<file path="config.mk">
export PLATFORM = asap7
export DESIGN_NAME = s_mem_phase_sched_flat
export DESIGN_NICKNAME = d
export VERILOG_FILES = /design/src/rtl/s_mem_phase_sched_if.sv /design/src/rtl/s_mem_phase_sched.sv /design/src/flat_wrapper.sv
export SDC_FILE = /design/constraint.sdc
export NUM_CORES = 1
export LEC_CHECK = 0
export BUFFER_PORTS_ARGS = -buffer_cell BUFx2_ASAP7_75t_R
export CORE_MARGIN = 0.5
export CORE_UTILIZATION = 46
export CORNER = BC
export CTS_BUF_LIST = BUFx4_ASAP7_75t_R BUFx8_ASAP7_75t_R
export DETAILED_ROUTE_END_ITERATION = 7
export GPL_ROUTABILITY_DRIVEN = 1
export PLACE_DENSITY = 0.8
export RECOVER_POWER = 100
export SETUP_SLACK_MARGIN = 15.0
export SLEW_MARGIN = 20
export SYNTH_ARGS = -nofsm -noshare
export SYNTH_HDL_FRONTEND = slang
export SYNTH_SLANG_ARGS = --single-unit
</file>
<file path="constraint.sdc">
# times in ps, capacitances in fF
create_clock -name clk -period 230 [get_ports clk]
set_input_delay 23 -clock clk [delete_from_list [all_inputs] [get_ports clk]]
set_output_delay 23 -clock clk [all_outputs]
set_load 5 [all_outputs]
</file>
<file path="src/rtl/s_mem_phase_sched_if.sv">
// Phase-engine / s_memory bus bundle for the RC4 phase scheduler.
// master = scheduler side, slave = phase engines plus memory.
interface s_mem_phase_sched_if #(
    parameter int ADDR_W = 8,
    parameter int DATA_W = 8
);
    logic [2:0]          ph_start;
    logic [2:0]          ph_done;
    logic [2:0]          ph_req;
    logic [2:0]          ph_wren;
    logic [3*ADDR_W-1:0] ph_addr;
    logic [3*DATA_W-1:0] ph_wdata;
    logic [2:0]          ph_gnt;
    logic [2:0]          ph_rvalid;
    logic [ADDR_W-1:0]   mem_addr;
    logic [DATA_W-1:0]   mem_data;
    logic                mem_wren;

    modport master (
        input  ph_done, ph_req, ph_wren, ph_addr, ph_wdata,
        output ph_start, ph_gnt, ph_rvalid,
        output mem_addr, mem_data, mem_wren
    );

    modport slave (
        output ph_done, ph_req, ph_wren, ph_addr, ph_wdata,
        input  ph_start, ph_gnt, ph_rvalid,
        input  mem_addr, mem_data, mem_wren
    );
endinterface

</file>
<file path="src/rtl/s_mem_phase_sched.sv">
// RC4 phase sequencer: runs INIT, KSA, PRGA in turn and hands the single
// s_memory port to whichever phase is active, tracking its read returns.
module s_mem_phase_sched #(
    parameter int ADDR_W  = 8,
    parameter int DATA_W  = 8,
    parameter int RD_LAT  = 1,
    parameter int TIMEOUT = 4096
) (
    input  logic                 clk,
    input  logic                 reset_n,
    input  logic                 start,
    input  logic                 abort,
    s_mem_phase_sched_if.master  bus,
    output logic [1:0]           phase,
    output logic                 busy,
    output logic                 done,
    output logic                 err
);
    typedef enum logic [2:0] {
        S_IDLE, S_RUN0, S_RUN1, S_RUN2, S_DONE, S_ERR
    } state_t;

    localparam bit          WD_EN    = (TIMEOUT != 0);
    localparam logic [15:0] TMO_LAST = 16'(TIMEOUT - 1);
    localparam int          PIDW     = 2 * RD_LAT;

    state_t            state_q, state_d;
    logic [15:0]       timer_q;
    logic [2:0]        run;
    logic [2:0]        enter;
    logic [2:0]        gnt;
    logic [1:0]        gnt_id;
    logic              tmo;
    logic              rd_push;
    logic [RD_LAT-1:0] pv_q;
    logic [PIDW-1:0]   pid_q;
    logic [1:0]        pid_last;

    always_comb begin
        run   = {state_q == S_RUN2, state_q == S_RUN1, state_q == S_RUN0};
        tmo   = WD_EN && (|run) && (timer_q == TMO_LAST);
        gnt   = run & bus.ph_req;
        enter = {state_d == S_RUN2 && state_q != S_RUN2,
                 state_d == S_RUN1 && state_q != S_RUN1,
                 state_d == S_RUN0 && state_q != S_RUN0};
    end

    // abort outranks everything, timeout outranks a same-cycle done
    always_comb begin
        state_d = state_q;
        if (abort) begin
            state_d = S_IDLE;
        end else begin
            case (state_q)
                S_RUN0: if (tmo) state_d = S_ERR;
                        else if (bus.ph_done[0]) state_d = S_RUN1;
                S_RUN1: if (tmo) state_d = S_ERR;
                        else if (bus.ph_done[1]) state_d = S_RUN2;
                S_RUN2: if (tmo) state_d = S_ERR;
                        else if (bus.ph_done[2]) state_d = S_DONE;
                default: if (start) state_d = S_RUN0;
            endcase
        end
    end

    always_comb begin
        bus.mem_addr = '0;
        bus.mem_data = '0;
        bus.mem_wren = 1'b0;
        gnt_id       = 2'd0;
        unique case (1'b1)
            gnt[0]: begin
                bus.mem_addr = bus.ph_addr[0 +: ADDR_W];
                bus.mem_data = bus.ph_wdata[0 +: DATA_W];
                bus.mem_wren = bus.ph_wren[0];
                gnt_id       = 2'd0;
            end
            gnt[1]: begin
                bus.mem_addr = bus.ph_addr[ADDR_W +: ADDR_W];
                bus.mem_data = bus.ph_wdata[DATA_W +: DATA_W];
                bus.mem_wren = bus.ph_wren[1];
                gnt_id       = 2'd1;
            end
            gnt[2]: begin
                bus.mem_addr = bus.ph_addr[2*ADDR_W +: ADDR_W];
                bus.mem_data = bus.ph_wdata[2*DATA_W +: DATA_W];
                bus.mem_wren = bus.ph_wren[2];
                gnt_id       = 2'd2;
            end
            default: ;
        endcase
    end

    assign bus.ph_gnt = gnt;
    assign rd_push    = (|(gnt & ~bus.ph_wren)) & ~abort;
    assign pid_last   = pid_q[PIDW-1 -: 2];
    assign bus.ph_rvalid = pv_q[RD_LAT-1] ? (3'b001 << pid_last) : 3'b000;

    always_ff @(posedge clk or negedge reset_n) begin
        if (!reset_n) begin
            state_q      <= S_IDLE;
            timer_q      <= '0;
            bus.ph_start <= '0;
            phase        <= 2'd3;
            busy         <= 1'b0;
            done         <= 1'b0;
            err          <= 1'b0;
        end else begin
            state_q      <= state_d;
            bus.ph_start <= enter;
            busy         <= state_d inside {S_RUN0, S_RUN1, S_RUN2};
            done         <= state_d == S_DONE;
            err          <= state_d == S_ERR;
            case (state_d)
                S_RUN0:  phase <= 2'd0;
                S_RUN1:  phase <= 2'd1;
                S_RUN2:  phase <= 2'd2;
                default: phase <= 2'd3;
            endcase
            if (state_d != state_q)
                timer_q <= '0;
            else if ((|run) && timer_q != 16'hFFFF)
                timer_q <= timer_q + 16'd1;
        end
    end

    // read-return pipe keeps its phase tag so late returns still land
    always_ff @(posedge clk or negedge reset_n) begin
        if (!reset_n) begin
            pv_q  <= '0;
            pid_q <= '0;
        end else if (abort) begin
            pv_q  <= '0;
            pid_q <= '0;
        end else begin
            pv_q  <= (pv_q << 1) | RD_LAT'(rd_push);
            pid_q <= (pid_q << 2) | PIDW'(gnt_id);
        end
    end
endmodule

</file>
<file path="src/flat_wrapper.sv">
// flat-port wrapper written by rule: the top's interface ports become plain ports
module s_mem_phase_sched_flat 
#(
    parameter int ADDR_W  = 8,
    parameter int DATA_W  = 8,
    parameter int RD_LAT  = 1,
    parameter int TIMEOUT = 4096
)
  (clk, reset_n, start, abort, phase, busy, done, err, bus_ph_done, bus_ph_req, bus_ph_wren, bus_ph_addr, bus_ph_wdata, bus_ph_start, bus_ph_gnt, bus_ph_rvalid, bus_mem_addr, bus_mem_data, bus_mem_wren);
  s_mem_phase_sched_if #(.ADDR_W(ADDR_W), .DATA_W(DATA_W)) bus_i ();
  input  logic clk;
  input  logic reset_n;
  input  logic start;
  input  logic abort;
  output logic [1:0] phase;
  output logic busy;
  output logic done;
  output logic err;
  input wire logic [$bits(bus_i.ph_done)-1:0] bus_ph_done;
  input wire logic [$bits(bus_i.ph_req)-1:0] bus_ph_req;
  input wire logic [$bits(bus_i.ph_wren)-1:0] bus_ph_wren;
  input wire logic [$bits(bus_i.ph_addr)-1:0] bus_ph_addr;
  input wire logic [$bits(bus_i.ph_wdata)-1:0] bus_ph_wdata;
  output wire logic [$bits(bus_i.ph_start)-1:0] bus_ph_start;
  output wire logic [$bits(bus_i.ph_gnt)-1:0] bus_ph_gnt;
  output wire logic [$bits(bus_i.ph_rvalid)-1:0] bus_ph_rvalid;
  output wire logic [$bits(bus_i.mem_addr)-1:0] bus_mem_addr;
  output wire logic [$bits(bus_i.mem_data)-1:0] bus_mem_data;
  output wire logic [$bits(bus_i.mem_wren)-1:0] bus_mem_wren;
  assign bus_i.ph_done = bus_ph_done;
  assign bus_i.ph_req = bus_ph_req;
  assign bus_i.ph_wren = bus_ph_wren;
  assign bus_i.ph_addr = bus_ph_addr;
  assign bus_i.ph_wdata = bus_ph_wdata;
  assign bus_ph_start = bus_i.ph_start;
  assign bus_ph_gnt = bus_i.ph_gnt;
  assign bus_ph_rvalid = bus_i.ph_rvalid;
  assign bus_mem_addr = bus_i.mem_addr;
  assign bus_mem_data = bus_i.mem_data;
  assign bus_mem_wren = bus_i.mem_wren;
  s_mem_phase_sched #(.ADDR_W(ADDR_W), .DATA_W(DATA_W), .RD_LAT(RD_LAT), .TIMEOUT(TIMEOUT)) u_core (.clk(clk), .reset_n(reset_n), .start(start), .abort(abort), .bus(bus_i), .phase(phase), .busy(busy), .done(done), .err(err));
endmodule
</file>
* Word level (Yosys, flattened, before mapping) *
Cells that the tools add are included.

word-level totals
  bits in registers = 30
  output and inout bits = 31
  logic and storage cells = 58

cells by class
  add/sub/neg operators = 1
  equality and inequality tests = 14
  shift operators = 1
  multiplexer cells = 19
  bitwise logic cells = 5
  reduce and logical (&&, ||, !) cells = 9

operators with widths
  operator                                                                  count
  8-bit case mux with 3 select lines                                        2
  16-bit two-way mux                                                        2
  3-bit two-way mux                                                         9
  16-bit by 1-bit adder with 16-bit output (second input constant)          1
  16-bit by 12-bit equality test with 1-bit output (second input constant)  1
  16-bit != test (second input constant)                                    1
  3-bit by 2-bit equality test with 1-bit output (second input constant)    4
  3-bit case mux with 3 select lines                                        1
  3-bit AND                                                                 2
  3-bit by 1-bit equality test with 1-bit output (second input constant)    2
  3-bit equality test (second input constant)                               2
  3-bit by 2-bit != test with 1-bit output (second input constant)          2
  2-bit case mux with 3 select lines                                        1
  3-bit OR reduction                                                        2
  1-bit logical AND                                                         5
  2-bit case mux with 2 select lines                                        1
  3-bit by 1-bit != test with 1-bit output (second input constant)          1
  3-bit != test                                                             1
  3-bit inverter                                                            1
  1-bit case mux with 3 select lines                                        1
  3-bit nonzero test                                                        1
  1-bit by 2-bit left shift with 3-bit output (first input constant)        1
  2-bit two-way mux                                                         1
  2-bit nonzero test                                                        1
  3 further kinds                                                           3

* Longest topological paths before layout *
Gate-level depths: netlist of run 1.

  depth after elaboration = 8
  gate-level depth with buffers = 8
  gate-level depth less buffers = 6

* Worst setup path before layout of run 1 *
Ideal clock, no wire load.

  kind = flip-flop to flip-flop
  start = reg u_core.state_q[2]
  end = reg u_core.timer_q[9]
  library setup time = 5.2 ps
  arrival = 220.8 ps
  required time = 224.8 ps
  setup slack = 4.0 ps
  cell stages (with the launch flop) = 8
  buffers on the path = 1
  period minus slack after synthesis = 226.0 ps
  cell sequence = DFFASRHQNx1 > INVx1 > OR3x1 > AO32x2 > OA211x2 > OA221x2 > BUFx12f > AND3x4

on the way
  word-level cells in the longest chain between the ends = 8

RTL lines
  what                                                                                                              line                                                                       source
  start: declaration                                                                                                s_mem_phase_sched.sv:27                                                    state_t state_q, state_d;
  start signal: assignment                                                                                          s_mem_phase_sched.sv:109                                                   state_q <= state_d;
  3-bit by 1-bit equality test with 1-bit output or 3-bit by 2-bit equality test with 1-bit output (tied branches)  s_mem_phase_sched.sv:40, s_mem_phase_sched.sv:54
  3-bit OR reduction                                                                                                s_mem_phase_sched.sv:41, s_mem_phase_sched.sv:122
  1-bit logical AND                                                                                                 s_mem_phase_sched.sv:41                                                    tmo = WD_EN && (|run) && (timer_q == TMO_LAST);
  3-bit two-way mux (on tied branches)                                                                              s_mem_phase_sched.sv:59, s_mem_phase_sched.sv:55, s_mem_phase_sched.sv:57
  3-bit case mux with 3 select lines                                                                                s_mem_phase_sched.sv:54                                                    case (state_q)
  3-bit two-way mux                                                                                                 s_mem_phase_sched.sv:51                                                    if (abort) begin
  3-bit != test                                                                                                     s_mem_phase_sched.sv:120                                                   if (state_d != state_q)
  16-bit two-way mux or 2-bit nonzero test (tied branches)                                                          -
  end signal: assignment                                                                                            s_mem_phase_sched.sv:123                                                   timer_q <= timer_q + 16'd1;
  end: declaration                                                                                                  s_mem_phase_sched.sv:28                                                    logic [15:0] timer_q;

Several ways; a longest one is shown, not always the timed one.
A chain may end at the register's enable or synchronous reset.

* Final worst setup path of run 1 *
  start = reg u_core.state_q[0]
  end = out bus_mem_wren

on the way
  word-level cells in the longest chain between the ends = 3

RTL lines
  what                                                                                                              line                     source
  3-bit by 2-bit equality test with 1-bit output or 3-bit by 1-bit equality test with 1-bit output (tied branches)  s_mem_phase_sched.sv:40  run = {state_q == S_RUN2, state_q == S_RUN1, state_q == S_RUN0};
  3-bit AND *                                                                                                       s_mem_phase_sched.sv:42  gnt = run & bus.ph_req;
  1-bit case mux with 3 select lines *                                                                              s_mem_phase_sched.sv:71  unique case (1'b1)
  end: declaration                                                                                                  flat_wrapper.sv:29       output wire logic [$bits(bus_i.mem_wren)-1:0] bus_mem_wren;

Every way passes the cells marked *; elsewhere a longest branch is shown, timed or not.

==> results of run 1 <==
-- synth_stat cells --
cell type	n	share of area
AND2x2	11	0.034
AND2x4	9	0.046
AND3x1	16	0.049
AND3x4	1	0.0072
AND4x1	2	0.0072
AO21x1	21	0.064
AO222x2	1	0.0061
AO32x1	17	0.069
AO32x2	1	0.0046
AOI211x1	1	0.0061
AOI22x1	2	0.010
BUFx12f	1	0.0092
BUFx2	5	0.013
BUFx6f	2	0.010
DFFASRHQNx1	30	0.40
INVx1	23	0.035
INVx2	1	0.0020
NAND2x1	8	0.025
NAND2x2	1	0.0051
NOR2x1	5	0.015
NOR3x1	2	0.011
OA211x2	4	0.016
OA221x2	1	0.0082
OAI21x1	4	0.016
OAI22x1	1	0.0051
OR2x2	1	0.0031
OR2x4	1	0.0041
OR3x1	12	0.037
OR4x1	6	0.021
OR5x1	2	0.0082
TIEHIx1	1	0.0015
XNOR2x2	2	0.011
XOR2x2	7	0.039
-- registers in the layout, indices dropped and copies added (netlist names) --
register             count
u_core.phase             2
u_core.pv_q              1
u_core.state_q           3
u_core.busy              1
u_core.pid_last          2
u_core.err               1
u_core.done              1
u_core.bus.ph_start      3
u_core.timer_q          16
-- cell usage in the layout, fill, tap and decap left out, types with 2 or more instances in the layout --
master       synthesis  layout
OA211x2              4       4
OR5x1                2       2
BUFx4                0       6
AND2x4               9      14
AOI22x1              2       2
AND3x2               0       2
TIEHIx1              1      30
OR4x1                6       5
AO32x1              17      17
NAND2x1              8       8
BUFx2                5      78
OAI21x1              4       4
AND4x1               2       2
XNOR2x2              2       2
DFFASRHQNx1         30      30
XOR2x2               7       7
INVx2                1       4
AND3x4               1       2
BUFx3                0      43
NOR2x1               5       5
AND2x2              11       9
OR3x1               12      12
BUFx6f               2       5
AO21x1              21      21
INVx1               23      21
AND3x1              16      13
-- through the flow --
stage,utilization,cells
global placement,0.6252,384
global route,0.6946,419
finish,0.6946,419
detailed placement,0.6252,384
CTS,0.6697,407
floorplan,-,231
-- cell families after synthesis --
logic type | Yosys count | share of synthesized area
flip-flops | 30 | 0.3986
XOR/XNOR | 9 | 0.05059
other | 1 | 0.001533
AND/OR/NAND/NOR | 77 | 0.2729
buffers and inverters | 32 | 0.06949
AO/OA/AOI/OAI | 53 | 0.2069
-- metal layers --
metal / vias to the layer above / global-route usage / part of all wire
M4: 53 / 0.05249 / 0.15
M1: 1015 / - / -
M2: 1378 / 0.1958 / 0.31
M7: - / 0 / 0
M5: 0 / 0.03483 / 0.046
M3: 230 / 0.1989 / 0.49
M6: 0 / 0 / 0
-- power by group through the flow --
stage | clock network [mW] | logic (mW) | registers, mW
after floorplan | 0 | 0.130 | 0.143
after global placement | 0 | 0.174 | 0.143
after detailed placement | 0 | 0.175 | 0.143
after CTS | 0.150 | 0.199 | 0.138
after global routing | 0.156 | 0.221 | 0.139
final | 0.149 | 0.214 | 0.138
-- path summary, 6_finish.rpt --
| check | endpoint |
|---|---|
| min in group asynchronous | u_core.timer_q[9] |
| setup / recovery | bus_mem_wren |
| setup reg to reg | u_core.timer_q[9] |
| hold reg to reg | u_core.timer_q[11] |
| hold / removal | u_core.pid_last[1] |
| max in group asynchronous | u_core.phase[1] |
-- cell type report --
type | count | area [um^2] | share of cell area
multi-input combinational | 142 | 15.98 | 0.3752
sequential | 30 | 11.37 | 0.2670
timing repair buffer | 127 | 10.29 | 0.2417
tap | 58 | 1.691 | 0.03971
tie | 30 | 1.312 | 0.03081
inverter | 24 | 1.094 | 0.02568
clock buffer | 7 | 0.7873 | 0.01849
clock inverter | 1 | 0.05832 | 0.001369
-- worst min-delay path: stages --
cell and delay, ps:
BUFx2 10, BUFx2 13, AND3x1 11
-- timing repair --
item / in CTS / in global routing
endpoints found under the hold margin: 13 / 0
setup buffers: 10 / 8
hold buffers: 4 / 0
gates resized for setup: 25 / 11
endpoints found under the setup margin: 36 / 36
gates cloned: 1 / 4
pin swaps: 6 / 15
==> metrics.txt, run 1 <==
status finished, violations left; failing checks negative setup slack; Area after DPL ~38 um^2; unrepaired setup endpoints after global routing true; combinational share of power 0.427; register area share after synthesis 0.3986; IO buf count just over 90; hpwl dp about 460 um; Die X between 8 and 9 um; clock net sink count 30; Pwr per Cell Area between 10000 and 15000 nW/um^2; Reg power frac 0.276; clock tree buffer depth 2; crit path from u_core.state_q[0]; area delta synth->final 49.26%; mean post-synth cell area 0.1413 um^2; max-slew violation count 0; Clk Latency, worst-skew pair between 30 and 40 ps; CTS clk-pin slew, worst paths between 10 and 15 ps; Max FO, Critical Path 6; Routed WL around 650 um; WL M2 about 200 um; Placer Congestion 0.5908; Max-slew headroom 0.6875; total gr overflow 0; critical path's slowest cell DFFASRHQNx1; Leak around 26 nW; final clock skew 2.146 ps; hold slack ~5.3 ps; hold depth 3; M4 WL just under 100 um; Post-DRT Antenna Nets 0; core area around 61 um^2; H-tree lvl count 2; first-pass GRT wire length about 1000 um; vias in the first global route 2486; ANT cells 0; Worst-Margin Slew roughly 100 ps; gr usage total 0.09838; CP Cell Sequence BUFx3 > AND3x4 > AND2x4 > AO32x1 > AO21x1 > BUFx3; row count 29; crit path DAT 211 ps; Initial DRT Pass Iterations 4; Sw Share 0.3528; Internal Power ~320 uW; fillcell total between 300 and 400; Largest delay share family, worst path flip-flops; post-layout min period 234.3 ps; pin count of the biggest net entering global routing 31; wire per inst 1.558 um; Vias 2676; Synth Cell Area between 20 and 30 um^2; reg2reg setup slack roughly 6.6 ps; Setup crit end kind output pin; post-layout worst setup margin -4.261 ps; NumNets Final 421; drt first-iter violations between 40 and 50; HP Start bus_ph_req[2]; Startpoint Class flop; critical path type flop to output pin; total power approximately 500 uW; CTS Root Cell BUFx4; Num CTS Buffers 5; worst vdd ir approximately 3.7 mV; WP buf/inv 2; CP peak stage delay between 50 and 60 ps; dpl ws -3.234 ps; num ports roughly 90; final hold violations 0; Post-Synthesis Cells around 200; Routed M3 length 323 um; FMAX approximately 4300 MHz; Sw Pwr roughly 180 uW; CTS tree built; Final period util 1.019; crit-path most repeated cell BUFx3; initial core utilization 0.4654; Yosys Warn Count 1; # setup viols final 17; die area 78.77 um^2; Required @ worst endpoint between 200 and 250 ps; worst hold path class primary input to flop; Setup TNS Final -52.37 ps; DRC errors left 0; worst-case reg-to-reg path depth 7; Clock Power Share 0.297; Netlist cell types 33; Stages on worst setup path 6; Worst R2R Start u_core.state_q[0]; Max-cap violations 0; final instance area approximately 43 um^2; DIE HEIGHT between 8 and 9 um; DR vias/cell between 6 and 7; share of cells above drive strength 1 0.5152; Synth Register Bits 30
No activity file was read; power rests on OpenSTA's default activity.
==> run 2, diff against run 1 <==
--- a/config.mk
+++ b/config.mk
@@ -12,7 +12,7 @@
 export CTS_BUF_LIST = BUFx4_ASAP7_75t_R BUFx8_ASAP7_75t_R
 export DETAILED_ROUTE_END_ITERATION = 7
 export GPL_ROUTABILITY_DRIVEN = 1
-export PLACE_DENSITY = 0.8
+export PLACE_DENSITY = 0.83
 export RECOVER_POWER = 100
 export SETUP_SLACK_MARGIN = 15.0
 export SLEW_MARGIN = 20
==> metrics.txt, run 2 (synthesis results as in run 1) <==
unrepaired setup endpoints after global routing true; Area after DPL 38.80 um^2 (+1.2%); status finished, violations left; Worst R2R Start u_core.state_q[0]; Leak 26.07 nW (+0.61%); Largest Register u_core.timer_q; core area 61.31 um^2 (unchanged); DRC errors left 0 (unchanged); CTS Root Cell BUFx4; die area 78.77 um^2 (unchanged); worst-case reg-to-reg path depth 9 (+2); Internal Power 325.0 uW (+0.31%); reg-to-reg endpoint u_core.timer_q[9]; hpwl dp 458.9 um (-1.1%); Num CTS Buffers 5 (unchanged); Vias 2666 (-0.37%); post-layout min period 230.0 ps (-4.212 ps); Routed WL 666 um (+2.0%); GR Util M4 0.05037 (-0.002121); top flop regs u_core.timer_q: 16 flops, u_core.bus.ph_start: 3 flops, u_core.state_q: 3 flops; GRT Max-Usage Layer M3; initial core utilization 0.4654 (unchanged); share of cells above drive strength 1 0.5233 (+0.008052); DR vias/cell 6.303 (-1.3%); worst vdd ir 2.956 mV (-20%); reg2reg setup slack 3 ps (-3 ps); crit path DAT 207 ps (-4 ps); grt M2 use 0.2117 (+0.01592); pin count of the biggest net entering global routing 31 (unchanged); clock tree buffer depth 2 (unchanged); max-slew violation count 0 (unchanged); combinational share of power 0.429 (+0.002); Clk Latency, worst-skew pair 40 ps (about the same); total power 502.0 uW (+0.25%); FMAX 4347 MHz (+1.8%); failing checks negative setup slack; final instance area 42.75 um^2 (+0.38%); Post-DRT Antenna Nets 0 (unchanged); IO buf count 91 (unchanged); row count 29 (unchanged); CTS tree built; total gr overflow 0 (unchanged); post-layout worst setup margin -0.04906 ps (+4.212 ps); vias in the first global route 2619 (+5.3%); # setup viols final 1 (-16); final clock skew 1.890 ps (-0.2568 ps); DIE HEIGHT 8.875 um (unchanged); Setup TNS Final -0.04906 ps (+52.32 ps); CTS clk-pin slew, worst paths 14 ps (about the same); Initial DRT Pass Iterations 4 (unchanged); Startpoint Class flop; first-pass GRT wire length 1.072 mm (+7.4%); NumNets Final 425 (+0.95%); wire per inst 1.574 um (+1.0%); placed cell count 390 (+1.6%); num ports 92 (unchanged); Required @ worst endpoint 207 ps (about the same); most frequent cells in the layout BUFx2 (78), BUFx3 (48), DFFASRHQNx1 (30), TIEHIx1 (30), INVx1 (21); ANT cells 0 (unchanged); Max FO, Critical Path 6 (unchanged); drt first-iter violations 52 (+6.1%); max FFs per register 16 (unchanged); Placer Congestion 0.5927 (+0.32%); Max-slew headroom 0.6951 (+0.007641); critical path type flop to output pin; H-tree lvl count 2 (unchanged); Die X 8.875 um (unchanged); Sw Share 0.3524 (-0.0003707); Sw Pwr 176.9 uW (+0.14%); Clock Power Share 0.296 (about the same); Layout Cells excl Fill 423 (+0.95%); clock net sink count 30 (unchanged); Reg power frac 0.275 (about the same); area delta synth->final 49.82%; GR Layer Usage M3 0.2214 (+0.02242); Pwr per Cell Area 11740 nW/um^2 (-0.13%); worst hold path class primary input to async pin; Final period util 1.000 (-0.01831); final hold violations 0 (unchanged); Worst-Margin Slew 97.57 ps (-2.445 ps); leading cell type in the layout, fill and taps excluded BUFx2; gr usage total 0.1063 (+0.007929); Max-cap violations 0 (unchanged); Setup crit end kind output pin
## run 2: changes by cell type in the layout (fill, tap and decap cells not counted), sizes merged
cell and delta:
BUF +3, AND2 +1
## run 2: area by class of cell
type	instances	area [um^2]
Inverter	24	1.094
Clock inverter	1	0.05832
Tie cell	30	1.312
Tap cell	58	1.691
Fill cell	285	18.56
Clock buffer	7	0.7873
Multi-Input combinational cell	143	15.97
Timing Repair Buffer	130	10.47
Sequential cell	30	11.37
## run 2: stage by stage
stage | util | hold slack [ps] | worst slack [ps]
after floorplan | - | -2.792 | 7.327
after global routing | 0.6973 | 8.208 | -5.833
after CTS | 0.6859 | 6.642 | 3.630
final | 0.6973 | 7.697 | -0.04906
after detailed placement | 0.6328 | 35.87 | 4.452
after global placement | 0.6328 | 35.53 | 7.201
## run 2: worst max path at each step
stage                              endpoint  slack (ps)               from  cells past startpoint
after floorplan           u_core.timer_q[9]           7  u_core.timer_q[4]                      7
after global placement    u_core.timer_q[9]           7  u_core.timer_q[8]                      6
after detailed placement  u_core.timer_q[9]           4  u_core.timer_q[8]                      6
after CTS                   bus_mem_addr[0]           4  u_core.state_q[0]                      6
after global routing        bus_mem_data[5]          -6  u_core.state_q[0]                      6
final                       bus_mem_addr[0]       -0.05  u_core.state_q[0]                      6
## run 2: metal layers
layer | vias up | wire (um)
M7 | - | 0
M6 | 0 | 0
M5 | 0 | 36
M4 | 55 | 95
M3 | 214 | 325
M2 | 1372 | 208
M1 | 1025 | -
## run 2: repair_timing
item	4_1_cts	5_1_grt
gates resized for setup	29	6
endpoints found under the hold margin	17	0
pin swaps	6	6
hold buffers	4	0
cloned	3	2
setup buffers	14	2
endpoints found under the setup margin	36	36
## run 2: power groups by stage
stage               logic (mW)  registers, mW  clock network, mW
finish                   0.215          0.138              0.148
global route             0.223          0.139              0.155
CTS                      0.206          0.138              0.150
detailed placement       0.179          0.142                  0
global placement         0.178          0.142                  0
floorplan                0.130          0.143                  0
## run 2: worst max-delay path: stages (launching register included)
cell,delay [ps]
DFFASRHQNx1,49
BUFx3,18
AND3x2,30
AND2x4,20
AO32x1,19
AO21x1,13
BUFx3,17
==> run 3, diff against run 2 <==
--- a/config.mk
+++ b/config.mk
@@ -19,3 +19,4 @@
 export SYNTH_ARGS = -nofsm -noshare
 export SYNTH_HDL_FRONTEND = slang
 export SYNTH_SLANG_ARGS = --single-unit
+export TNS_END_PERCENT = 20
==> metrics.txt, run 3 (synthesis results as in run 1) <==
status completed; Startpoint Class flop; Routed M3 length 301 um (-7.4%); vias in the first global route 2443 (-6.7%); hpwl dp 453.9 um (-1.1%); DRC errors left 0 (unchanged); Max-cap violations 0 (unchanged); M4 WL 82 um (-14%); CP peak stage delay 50 ps (about the same); top flop regs u_core.timer_q: 16 flops, u_core.bus.ph_start: 3 flops, u_core.state_q: 3 flops; initial core utilization 0.4654 (unchanged); most frequent cells in the layout BUFx2 (78), BUFx3 (30), DFFASRHQNx1 (30), TIEHIx1 (30); NumNets Final 404 (-4.9%); row count 29 (unchanged); CTS Root Cell BUFx4; critical path type flop to output pin; final hold violations 0 (unchanged); Final period util 0.9970 (-0.003241); Worst-Margin Slew 98.45 ps (+0.8822 ps); critical path's slowest cell DFFASRHQNx1; FMAX 4361 MHz (+0.33%); ANT cells 0 (unchanged); total gr overflow 0 (unchanged); Placer Congestion 0.6146 (+3.7%); clock net sink count 30 (unchanged); Leak 23.54 nW (-9.7%); num ports 92 (unchanged); DIE HEIGHT 8.875 um (unchanged); IO buf count 91 (unchanged); Routed WL 604 um (-9.3%); drt first-iter violations 50 (-3.8%); Clk Latency, worst-skew pair 40 ps (about the same); clock tree buffer depth 2 (unchanged); Die X 8.875 um (unchanged); Pwr per Cell Area 11780 nW/um^2 (+0.30%); CTS clk-pin slew, worst paths 15 ps (about the same); leading cell type in the layout, fill and taps excluded BUFx2; area delta synth->final 42.36%; worst vdd ir 3.605 mV (+22%); H-tree lvl count 2 (unchanged); Required @ worst endpoint 207 ps (about the same); crit path from u_core.state_q[0]; die area 78.77 um^2 (unchanged); post-layout util 0.6625 (-0.03472); core area 61.31 um^2 (unchanged); max FFs per register 16 (unchanged); dpl ws -3.888 ps (-8.340 ps); gr usage total 0.09697 (-0.009346); Worst R2R Start u_core.state_q[1]; Largest Register u_core.timer_q; Layout Cells excl Fill 402 (-5.0%); worst hold path class primary input to flop; share of cells above drive strength 1 0.4884 (-0.03492); first-pass GRT wire length 981 um (-8.5%); crit path capture bus_mem_addr[6]; pin count of the biggest net entering global routing 31 (unchanged); post-layout min period 229.3 ps (-0.7455 ps); max-slew violation count 0 (unchanged); Max FO, Critical Path 5 (-1); crit-path most repeated cell BUFx3; Max-slew headroom 0.6923 (-0.002757); unrepaired setup endpoints after global routing true; reg-to-reg endpoint u_core.timer_q[9]; reg2reg setup slack 5 ps (+2 ps); Setup crit end kind output pin; CTS tree built; wire per inst 1.502 um (-4.6%); Num CTS Buffers 5 (unchanged); DR vias/cell 6.323 (+0.33%); WL M2 185 um (-11%); post-layout worst setup margin 0.6964 ps (+0.7455 ps); crit path DAT 206 ps (about the same); placed cell count 382 (-2.1%); hold depth 3; worst-case reg-to-reg path depth 8 (-1); Initial DRT Pass Iterations 4 (unchanged); hold slack 4.828 ps (-2.870 ps); total power 478.4 uW (-4.7%); CP Cell Sequence BUFx3 > AND3x2 > AND2x2 > AO32x1 > AO21x1 > BUFx3; Post-DRT Antenna Nets 0 (unchanged); Vias 2542 (-4.7%); fillcell total 293 (+2.8%); # setup viols final 0 (-1); final clock skew 2.266 ps (+0.3767 ps)
[run 3: cell types whose count changed in the layout (fill, tap and decap cells not counted), sizes merged]
cell / before / now
AND2: 24 / 22
BUF: 137 / 117
INV: 25 / 26
[run 3: cell type report]
cell class                 instances  area [um^2]  area share
tap                               58        1.691     0.04164
timing repair buffer             111        8.748      0.2154
sequential                        30        11.37      0.2800
clock buffer                       6       0.6853     0.01687
inverter                          24        1.094     0.02692
tie                               30        1.312     0.03230
clock inverter                     2       0.1458    0.003589
multi-input combinational        141        15.57      0.3833
[run 3: how the worst min path moves through the flow]
stage                        startpoint                  to  slack [ps]
after floorplan                 reset_n     u_core.phase[0]          -3
after global placement    bus_ph_req[1]  u_core.pid_last[0]          35
after detailed placement  bus_ph_req[1]  u_core.pid_last[0]          35
after CTS                 bus_ph_req[2]  u_core.pid_last[1]           5
after global routing      bus_ph_req[2]  u_core.pid_last[1]           5
final                     bus_ph_req[2]  u_core.pid_last[1]           5
[run 3: per-layer routing]
metal / track usage / share of wire
M7: 0 / 0
M6: 0 / 0
M5: 0.03759 / 0.058
M4: 0.04507 / 0.14
M3: 0.2018 / 0.50
M2: 0.1893 / 0.31
[run 3: where the power goes]
part	leakage, nW	internal [mW]	switching [mW]
Clock	0.631	0.0753	0.0696
Combinational	19.8	0.0949	0.0998
Sequential	3.09	0.133	0.00575
Total	23.5	0.303	0.175
[run 3: worst max-delay path, delay by kind of cell (launching register included)]
family                 cells  cell delay (ps)
and+or+nand+nor            2               50
DFF                        1               50
buffers and inverters      2               34
AOI/OAI and AO/OA          2               32
[run 3: repair_timing]
item / 4_1_cts / 5_1_grt
pin swaps: 2 / 7
setup buffers: 6 / 0
setup endpoints to repair: 36 / 35
cloned: 1 / 1
resized for setup: 23 / 5
hold buffers: 4 / 0
endpoints found under the hold margin: 25 / 0
[run 3: metrics by stage]
stage / instance area, um^2 / setup TNS [ps]
2_1_floorplan: 29.82 / 0
3_3_place_gp: 38.10 / -0.9755
3_5_place_dp: 38.10 / -15.75
4_1_cts: 40.42 / 0
5_1_grt: 40.62 / -48.49
6_report: 40.62 / 0
